===== src/rtl/rr_arb_pipe.sv =====
// N-input round-robin arbiter feeding one registered valid/data/enable stage.
// Optional packet lock (whole packets per grant) is enabled by RR_ARB_PKT_LOCK_EN.
module rr_arb_pipe #(
  parameter int N  = 4,
  parameter int DW = 32
) (
  input  logic                 clk,
  input  logic                 rst_n,
  input  logic [N-1:0]         v_up,
  input  logic [N*DW-1:0]      d_up,
  output logic [N-1:0]         e_up,
  output logic                 v_down,
  output logic [DW-1:0]        d_down,
  output logic [$clog2(N)-1:0] id_down,
  input  logic                 e_down
`ifdef RR_ARB_PKT_LOCK_EN
  ,
  input  logic [N-1:0]         l_up,
  output logic                 l_down
`endif
);
  localparam int IW = $clog2(N);

  logic [N-1:0][DW-1:0] d_arr;
  logic [IW-1:0]        ptr, g_rr, g, ptr_nxt;
  logic [IW:0]          s;
  logic [N-1:0]         gnt;
  logic                 found, any_gnt, e_l, acc, ptr_upd;

  assign d_arr = d_up;
  assign e_l   = e_down | ~v_down;

  // Walk priority order ptr, ptr+1, ... with an extra bit so non-power-of-two N wraps correctly.
  always_comb begin
    found = 1'b0;
    g_rr  = '0;
    s     = '0;
    for (int k = 0; k < N; k++) begin
      s = {1'b0, ptr} + (IW+1)'(k);
      if (s >= (IW+1)'(N)) s = s - (IW+1)'(N);
      if (!found && v_up[s[IW-1:0]]) begin
        found = 1'b1;
        g_rr  = s[IW-1:0];
      end
    end
  end

`ifdef RR_ARB_PKT_LOCK_EN
  logic          lock;
  logic [IW-1:0] lock_id;

  // A locked packet owns the stage; a gap from its owner is a bubble, not a hand-off.
  always_comb begin
    g       = g_rr;
    any_gnt = found;
    if (lock) begin
      g       = lock_id;
      any_gnt = v_up[lock_id];
    end
  end

  assign ptr_upd = l_up[g];

  always_ff @(posedge clk or negedge rst_n) begin
    if (!rst_n) begin
      lock    <= 1'b0;
      lock_id <= '0;
      l_down  <= 1'b0;
    end else if (acc) begin
      lock    <= ~l_up[g];
      lock_id <= g;
      l_down  <= l_up[g];
    end
  end
`else
  assign g       = g_rr;
  assign any_gnt = found;
  assign ptr_upd = 1'b1;
`endif

  always_comb begin
    gnt    = '0;
    gnt[g] = any_gnt;
  end

  assign e_up    = gnt & {N{e_l}};
  assign acc     = e_l & any_gnt;
  assign ptr_nxt = (g == IW'(N-1)) ? '0 : g + IW'(1);

  always_ff @(posedge clk or negedge rst_n) begin
    if (!rst_n) begin
      v_down  <= 1'b0;
      d_down  <= '0;
      id_down <= '0;
      ptr     <= '0;
    end else if (e_l) begin
      v_down <= any_gnt;
      if (acc) begin
        d_down  <= d_arr[g];
        id_down <= g;
        if (ptr_upd) ptr <= ptr_nxt;
      end
    end
  end
endmodule


===== config.mk =====
export PLATFORM = asap7
export DESIGN_NAME = rr_arb_pipe
export DESIGN_NICKNAME = d
export VERILOG_FILES = /design/src/rtl/rr_arb_pipe.sv
export SDC_FILE = /design/constraint.sdc
export NUM_CORES = 1
export LEC_CHECK = 0
export BUFFER_PORTS_ARGS = -buffer_cell BUFx2_ASAP7_75t_R
export CAP_MARGIN = 20
export CORE_ASPECT_RATIO = 1.1
export CORE_MARGIN = 1
export CORE_UTILIZATION = 44
export CORNER = TC
export CTS_CLUSTER_SIZE = 20
export DETAILED_ROUTE_END_ITERATION = 10
export PLACE_DENSITY = 0.79
export REMOVE_ABC_BUFFERS = 1
export SYNTH_ARGS = -nofsm -noshare
export SYNTH_HDL_FRONTEND = slang
export SYNTH_SLANG_ARGS = --single-unit

===== constraint.sdc =====
# times in ps, capacitances in fF
create_clock -name clk -period 260 [get_ports clk]
set_clock_uncertainty 10 [all_clocks]
set_input_delay 13 -clock clk [delete_from_list [all_inputs] [get_ports clk]]
set_output_delay 13 -clock clk [all_outputs]
set_load 1 [all_outputs]

Word-level counts from Yosys, hierarchy flattened
Index checks and enable logic that the tools add are counted.
- add/sub/neg operators: 8
- magnitude comparators: 10
- eq/ne operators: 1
- mux-type cells: 25
- bitwise operators: 5
- reductions and logical operators: 8
- operator list (operator ; number):
    32-bit binary-select mux with 2-bit select ; 1
    32-bit two-way mux ; 1
    2-bit two-way mux ; 9
    2-bit by 3-bit less-than comparator with 1-bit output, second input constant ; 5
    3-bit >= comparator, second input constant ; 3
    1-bit two-way mux ; 9
    4-bit AND ; 2
    1-bit binary-select mux with 2-bit select ; 4
    2-bit by 1-bit subtractor with 2-bit output, second input constant ; 4
    2-bit by 2-bit adder with 3-bit output, second input constant ; 2
    1-bit logical AND ; 4
    2-bit by 1-bit adder with 3-bit output, second input constant ; 1
    2-bit by 3-bit >= comparator with 1-bit output, second input constant ; 1
    1-bit zero test ; 3
    2-bit by 1-bit adder with 2-bit output, second input constant ; 1
    1-bit demux with 2-bit select ; 1
    2-bit == test, second input constant ; 1
    2-bit by 1-bit >= comparator with 1-bit output, second input constant ; 1
    2-bit AND reduction ; 1
    1-bit AND ; 1
    1-bit NOT ; 1
    1-bit OR ; 1
- flip-flop bits (word level): 37
- input bits: 135
- output and inout port bits: 39
- logic and storage cells: 61

Longest topological paths before layout
Gate-level depths: netlist (run 1).
- word-level depth: 20
- depth in mapped cells: 7
- gate-level depth less buffers: 5

Worst setup path after synthesis (run 1)
OpenSTA, ideal clock, no wires.
- path kind: register to register
- from: reg ptr[1]
- to: reg ptr[0]
- setup time: 25.2 ps
- data arrival time: 255.2 ps
- slack: -30.4 ps
- stages on the path, launching flop included: 8
- cell sequence: DFFASRHQNx1 INVx2 AOI221x1 OA21x2 BUFx2 BUFx2 AND2x2 AOI21x1
- longest elaborated chain between the ends: 16
- RTL lines (element ; line ; RTL):
    start, declared ; 25 ; logic [IW-1:0] ptr, g_rr, g, ptr_nxt;
    start signal, assigned ; 101 ; if (ptr_upd) ptr <= ptr_nxt;
    branches (longest 16 deep; another with 2-bit by 1-bit adder with 3-bit output) ; - ;
Several ways; the timed one is not identified. The select of a mux whose other input is x is not followed.
A chain may end at the register's enable or synchronous reset.

Final worst setup path (run 1)
- from: reg ptr[1]
- to: out e_up[2]
- longest elaborated chain between the ends: 20
- RTL lines (element ; line ; RTL):
    branches (longest 18 deep; another with 2-bit by 1-bit adder with 3-bit output) ; - ;
    4-bit AND (no source line) * ; - ;
    4-bit AND * ; 86 ; assign e_up = gnt & {N{e_l}};
    end, declared ; 11 ; output logic [N-1:0] e_up,
Mark *: on every way between the ends. The select of a mux whose other input is x is not followed.

==> out/metrics.yaml, run 1 <==
synth.cell_area_um2: 47.24
avgRoutedWirePerCell_um: 2.173
max_slew.worst_pin.slew_ps: 181.6
worst_ir_drop_vdd_mv: 6.991
async_flop_share_pct: 100.0
nets: 783
crit_arrival_ps: 301
pwr-share-seq_pct: 25.0
crit_fanout: 4
hold_viol: 0
syn_to_final_growth_pct: 50.59
globalplace.congestion: 0.5752
combPwrFrac_pct: 68.9
period_share_pct: 124.7
dp_hpwl_mm: 1.060
synth_seq_area_share_pct: 29.69
critical_path.cell_chain: "BUFx3 -> AND3x1 -> AO221x1 -> BUFx3 -> AOI21x1 -> BUFx3 -> AND3x1 -> BUFx3"
die_x_um: 11.88
fill_cells: 560
worstSetupStartpoint: "ptr[1]"
h-tree-depth: 2
rows: 39
grt_pass1_wl_mm: 2.386
die-area_um2: 152.8
rr_startpoint: "ptr[1]"
slew_headroom_pct: 43.24
first_iter_violations: 190
insertedDiodeCount: 0
cp_common_cell: "BUFx3"
port_buffers: 173
worst-setup-path-type: "reg -> out"
endpoint_kind: "primary output"
clk_pin_slew_ps: 34
clkLatencyLatePin_ps: 53
synthFlopType: "DFFASRHQNx1"
synthCells: 381
maxCapViolCount: 0
post_synth.cell_area_avg_um2: 0.1240
crit_path_start_kind: "flip-flop"
yosys-top-cells-area: "OA211x2 32%, DFFASRHQNx1 30%, OR4x1 6.9%"
layout-drive-gt1-share_pct: 65.02
required_ps: 237
clkPwrFrac_pct: 6.0
initial_utilization_pct: 45.65
drt-total-wl_mm: 1.580
synth.ff_latch_count: 37
leakage_uw: 0.05658
p_sw_uw: 526.4
remaining_drc_errors: 0
grt_usage_pct: 12.11
ios: 174
yosys.area.top_type: "OA211x2"
p_int_uw: 880.2
tritoncts: "done"
final-seq-area_um2: 14.03
gr-total-overflow: 0
hold_path_class: "in -> async"
sw_frac_of_total_pct: 37.42
power_density_mw_per_mm2: 19770
post_drt_via_cell_ratio: 7.391
crit_slowest_cell: "DFFASRHQNx1"
multi_input_area_um2: 28.04
max_freq_ghz: 3.084
synthTopCellsByCount: "128 x OA211x2, 38 x INVx1, 37 x DFFASRHQNx1"
first_pass_iters: 4
place_area_um2: 63.74
violations: "negative setup slack"
rsz0062_at_grt: "yes"
status: "finished with violations"
clock_path_buffers: 2
cpPeakStageDelay_ps: 67
cts.sinks: 37
ant_nets: 0
setup_tns_ps: -1973
finalSetupViolations: 38
finalInstanceArea_um2: 71.14
pre_cts_slack_ps: -46.56
yosys.area.top_type_share_pct: 31.60
power_uw: 1407
yosys_warnings: 1
worst_slack_ps: -64.24
grt_pass1_vias: 5015
synth_cell_types: 26
cts_root_buf: "BUFx2"
period_minus_slack_ps: 324.2
grt_max_degree: 38
vias: 5373
fp.coreArea_um2: 103.5
slew_violations: 0
die_y_um: 12.87
synth_most_common_cell: "OA211x2"
cts_buffers: 5
## cells by family (layout without fill, tap and decap cells)
logic type / count (synthesis) / in the layout / synth area share (%)
compound gates: 178 / 178 / 42.22
simple gates: 77 / 80 / 15.68
buf+inv: 88 / 317 / 12.31
other cells: 1 / 37 / 0.09259
flops: 37 / 37 / 29.69
## state kept, by name, summed over array words and instances, names as in the netlist
signal / count
d_down: 32
id_down: 2
ptr: 2
v_down: 1
## cell type report
| type | instances | area share (%) |
|---|---|---|
| repair buffers | 269 | 32.08 |
| inverters | 40 | 2.501 |
| flip-flops and latches | 37 | 19.72 |
| clock buffers | 8 | 0.8198 |
| well taps | 78 | 3.197 |
| tie cells | 37 | 2.275 |
| multi-input cells | 258 | 39.41 |
## per-stage QoR
| step | hold slack [ps] | cells | utilization (%) |
|---|---|---|---|
| after global placement | 35.83 | 654 | 61.59 |
| after detailed placement | 36.17 | 654 | 61.59 |
| after floorplan | -18.16 | 369 | - |
| after CTS | 4.587 | 717 | 67.06 |
| final | 1.234 | 727 | 68.74 |
| after global routing | 1.872 | 727 | 68.74 |
## timing repair
action | 4_1_cts | 5_1_grt
hold buffers | 36 | 0
endpoints found under the hold margin | 70 | 0
setup buffers | 11 | 8
pin swaps | 9 | 19
gates resized for setup | 24 | 15
gates cloned | 8 | 3
endpoints found under the setup margin | 38 | 40
## cell usage in the layout (no fill, tap or decap)
cell type	instances
AO22x2	1
OR2x6	1
INVx2	2
AND2x4	2
OA21x2	3
OAI21x1	2
AOI21x1	2
AO21x2	1
NOR2x1	1
BUFx2	213
AND3x4	1
AO221x2	1
DFFASRHQNx1	37
AO21x1	36
AND3x1	4
OA211x2	128
TIEHIx1	37
INVx1	38
BUFx4f	2
OR4x1	32
BUFx6f	29
AOI221x1	2
BUFx12f	3
AO221x1	2
BUFx3	30
NAND2x2	5
OR3x1	1
NAND2x1	33
## power by group through the flow
stage	logic (uW)	registers, uW	clock network, uW
floorplan	529	355	0
global placement	815	357	0
detailed placement	825	358	0
CTS	912	352	85.8
global route	1010	357	91.4
finish	970	352	84.7
## worst max-delay path: cells and delay by family, from the launching register on
family                 cells  cell delay [ps]
AOI/OAI and AO/OA          2               50
DFF                        1               67
and+or+nand+nor            2               41
buffers and inverters      4               90
## worst paths after layout
path | endpoint | slack, ps | cells after the start
min in group clk | v_down | 5 | 5
setup reg to reg | d_down[28] | -58 | 9
setup / recovery | e_up[2] | -64 | 8
hold reg to reg | id_down[0] | 59 | 2
hold / removal | d_down[27] | 1 | 3
max in group asynchronous | d_down[9] | 191 | 3
## routing by layer
layer / part of all wire [%] / global-route usage (%) / wire [um]
M2: 31 / 26.84 / 494
M3: 47 / 23.54 / 741
M4: 16 / 5.056 / 255
M5: 5.6 / 4.167 / 88
M6: 0 / 0 / 0
M7: 0 / 0 / 0
Note: power is estimated with default switching activity, not from simulation.
==> run 2: changes to the inputs <==
--- a/config.mk
+++ b/config.mk
@@ -7,12 +7,12 @@
 export LEC_CHECK = 0
 export BUFFER_PORTS_ARGS = -buffer_cell BUFx2_ASAP7_75t_R
 export CAP_MARGIN = 20
-export CORE_ASPECT_RATIO = 1.1
 export CORE_MARGIN = 1
 export CORE_UTILIZATION = 44
 export CORNER = TC
 export CTS_CLUSTER_SIZE = 20
 export DETAILED_ROUTE_END_ITERATION = 10
+export GPL_ROUTABILITY_DRIVEN = 0
 export PLACE_DENSITY = 0.79
 export REMOVE_ABC_BUFFERS = 1
 export SYNTH_ARGS = -nofsm -noshare
==> run 2 against run 1 <==
The run still ends with negative setup slack unresolved. Worst setup slack got worse by 10 ps. Global-route usage fell by 0.20 points. Sequential cell count unchanged. Worst hold slack improved by 2.8 ps. Critical path type is now reg -> reg. Largest power group unchanged. Highest routed layer unchanged.
==> out/metrics.yaml, run 2 (synthesis results as in run 1) <==
layout-drive-gt1-share_pct: 64.81  # -0.21 points
syn_to_final_growth_pct: 49.97
worst_slack_ps: -74.61  # -10.37 ps
final-seq-area_um2: 14.03  # unchanged
m4_wirelength_um: 239  # -6.3%
pre_cts_slack_ps: -42.59  # +3.971 ps
die_x_um: 12.36  # +4.1%
rsz0062_at_grt: "yes"
cts_root_buf: "BUFx2"
post_drt_via_cell_ratio: 7.327  # -0.86%
hold_path_class: "in -> async"
slew_violations: 0  # unchanged
cts.sinks: 37  # unchanged
gr-total-overflow: 0  # unchanged
slew_headroom_pct: 44.79  # +1.5 points
top_layer_used: "M5"
clock_path_buffers: 2  # unchanged
avgRoutedWirePerCell_um: 2.175  # about the same
m3_length_um: 753  # +1.6%
worst_ir_drop_vdd_mv: 6.675  # -4.5%
ios: 174  # unchanged
fp.coreArea_um2: 105.8  # +2.3%
critical_path.cell_chain: "BUFx3 -> OAI21x1 -> AO221x2 -> BUFx6f -> BUFx6f -> BUFx6f -> OA211x2 -> AO21x1 -> OA211x2"
largest_reg_flops: 32  # unchanged
crit_slowest_cell: "DFFASRHQNx1"
vias: 5305  # -1.3%
leakage_uw: 0.05680  # +0.39%
tritoncts: "done"
cpPeakStageDelay_ps: 79  # +11 ps
crit_fanout: 7  # +3
max_slew.worst_pin.slew_ps: 176.7  # -4.948 ps
largestRegisters: "d_down: 32 flops, id_down: 2 flops, ptr: 2 flops"
insertedDiodeCount: 0  # unchanged
first_pass_iters: 4  # unchanged
drt-total-wl_mm: 1.575  # -0.32%
max_freq_ghz: 2.989  # -3.1%
top_register: "d_down"
violations: "negative setup slack"
die-area_um2: 152.8  # about the same
grt_pass1_vias: 5026  # +0.22%
required_ps: 298  # +61 ps
hold_viol: 0  # unchanged
crit_path_start_kind: "flip-flop"
finalSetupViolations: 39  # +2.6%
cts_buffers: 5  # unchanged
hold_ws_ps: 4.069  # +2.835 ps
clkLatencyLatePin_ps: 53  # about the same
grt_max_degree: 38  # unchanged
dp_hpwl_mm: 1.073  # +1.3%
r2r_setup_slack_ps: -75  # -16 ps
crit_arrival_ps: 373  # +72 ps
maxCapViolCount: 0  # unchanged
first_iter_violations: 143  # -25%
port_buffers: 173  # unchanged
rows: 38  # -2.6%
fill_cells: 586  # +4.6%
die_y_um: 12.36  # -3.9%
h-tree-depth: 2  # unchanged
period_share_pct: 128.7  # +4.0 points
remaining_drc_errors: 0  # unchanged
nets: 783  # unchanged
final_common_cell: "BUFx2"
power_density_mw_per_mm2: 19920  # +0.73%
period_minus_slack_ps: 334.6  # +10.38 ps
endpoint_kind: "flip-flop"
multi_input_area_um2: 27.37  # -2.4%
status: "finished with violations"
ant_nets: 0  # unchanged
layout_common_cells: "211 x BUFx2, 128 x OA211x2, 38 x INVx1"
worst-setup-path-type: "reg -> reg"
grt_usage_pct: 11.91  # -0.20 points
wl_m2_um: 499  # +1.0%
clk_pin_slew_ps: 36  # +3 ps
cp_common_cell: "BUFx6f"
grt_pass1_wl_mm: 2.382  # -0.17%
initial_utilization_pct: 44.64  # -1.0 points
## run 2: cell types whose count changed in the layout (fill, tap and decap cells not counted), sizes merged
cell   change
NAND2      -3
BUF        +2
## run 2: what timing repair did
item                       CTS  global route
cloned                       3             7
setup buffers               11             9
pin swaps                    5             2
hold endpoints to repair    70             0
setup endpoints to repair   39            40
gates resized for setup     11            24
hold buffers                36             0
## run 2: critical path, delay by kind of cell, from the launching register on
family	cells	cell delay, ps
DFF	1	79
AOI/OAI and AO/OA	5	151
buffers and inverters	4	87
## run 2: cell type report
type,count,area share [%]
Multi-Input combinational cell,255,38.63
Timing Repair Buffer,272,32.78
Sequential cell,37,19.80
Tap cell,76,3.128
Inverter,40,2.511
Tie cell,37,2.284
Clock buffer,7,0.8644
## run 2: metal layers
layer,global-route usage (%),vias to the layer above
M7,0,-
M6,0,0
M5,4.246,0
M4,4.500,103
M3,24.38,520
M2,25.15,2746
M1,-,1936
## run 2: worst paths after layout
path	to	cells after the start	startpoint
worst min register to register	id_down[0]	2	id_down[0]
max in group asynchronous	d_down[15]	3	rst_n
worst max-delay path	d_down[19]	9	ptr[1]
worst max register to register	d_down[19]	9	ptr[1]
worst min-delay path	d_down[14]	3	rst_n
min in group clk	v_down	5	e_down
## run 2: power by group
part	internal (uW)	switching, uW
registers	291	61.9
clock network	36.2	55.4
logic	564	402
## run 2: metrics by stage
stage          std cells  util, %  area (um^2)  setup TNS [ps]  power, uW
6_report             724    66.95        70.84           -2495       1411
2_1_floorplan        369        -        44.78           -4735      883.8
4_1_cts              708    64.43        68.18           -2234       1323
3_5_place_dp         651    60.04        63.54           -1410       1181
5_1_grt              724    66.95        70.84           -2612       1460
3_3_place_gp         651    60.04        63.54           -1156       1171
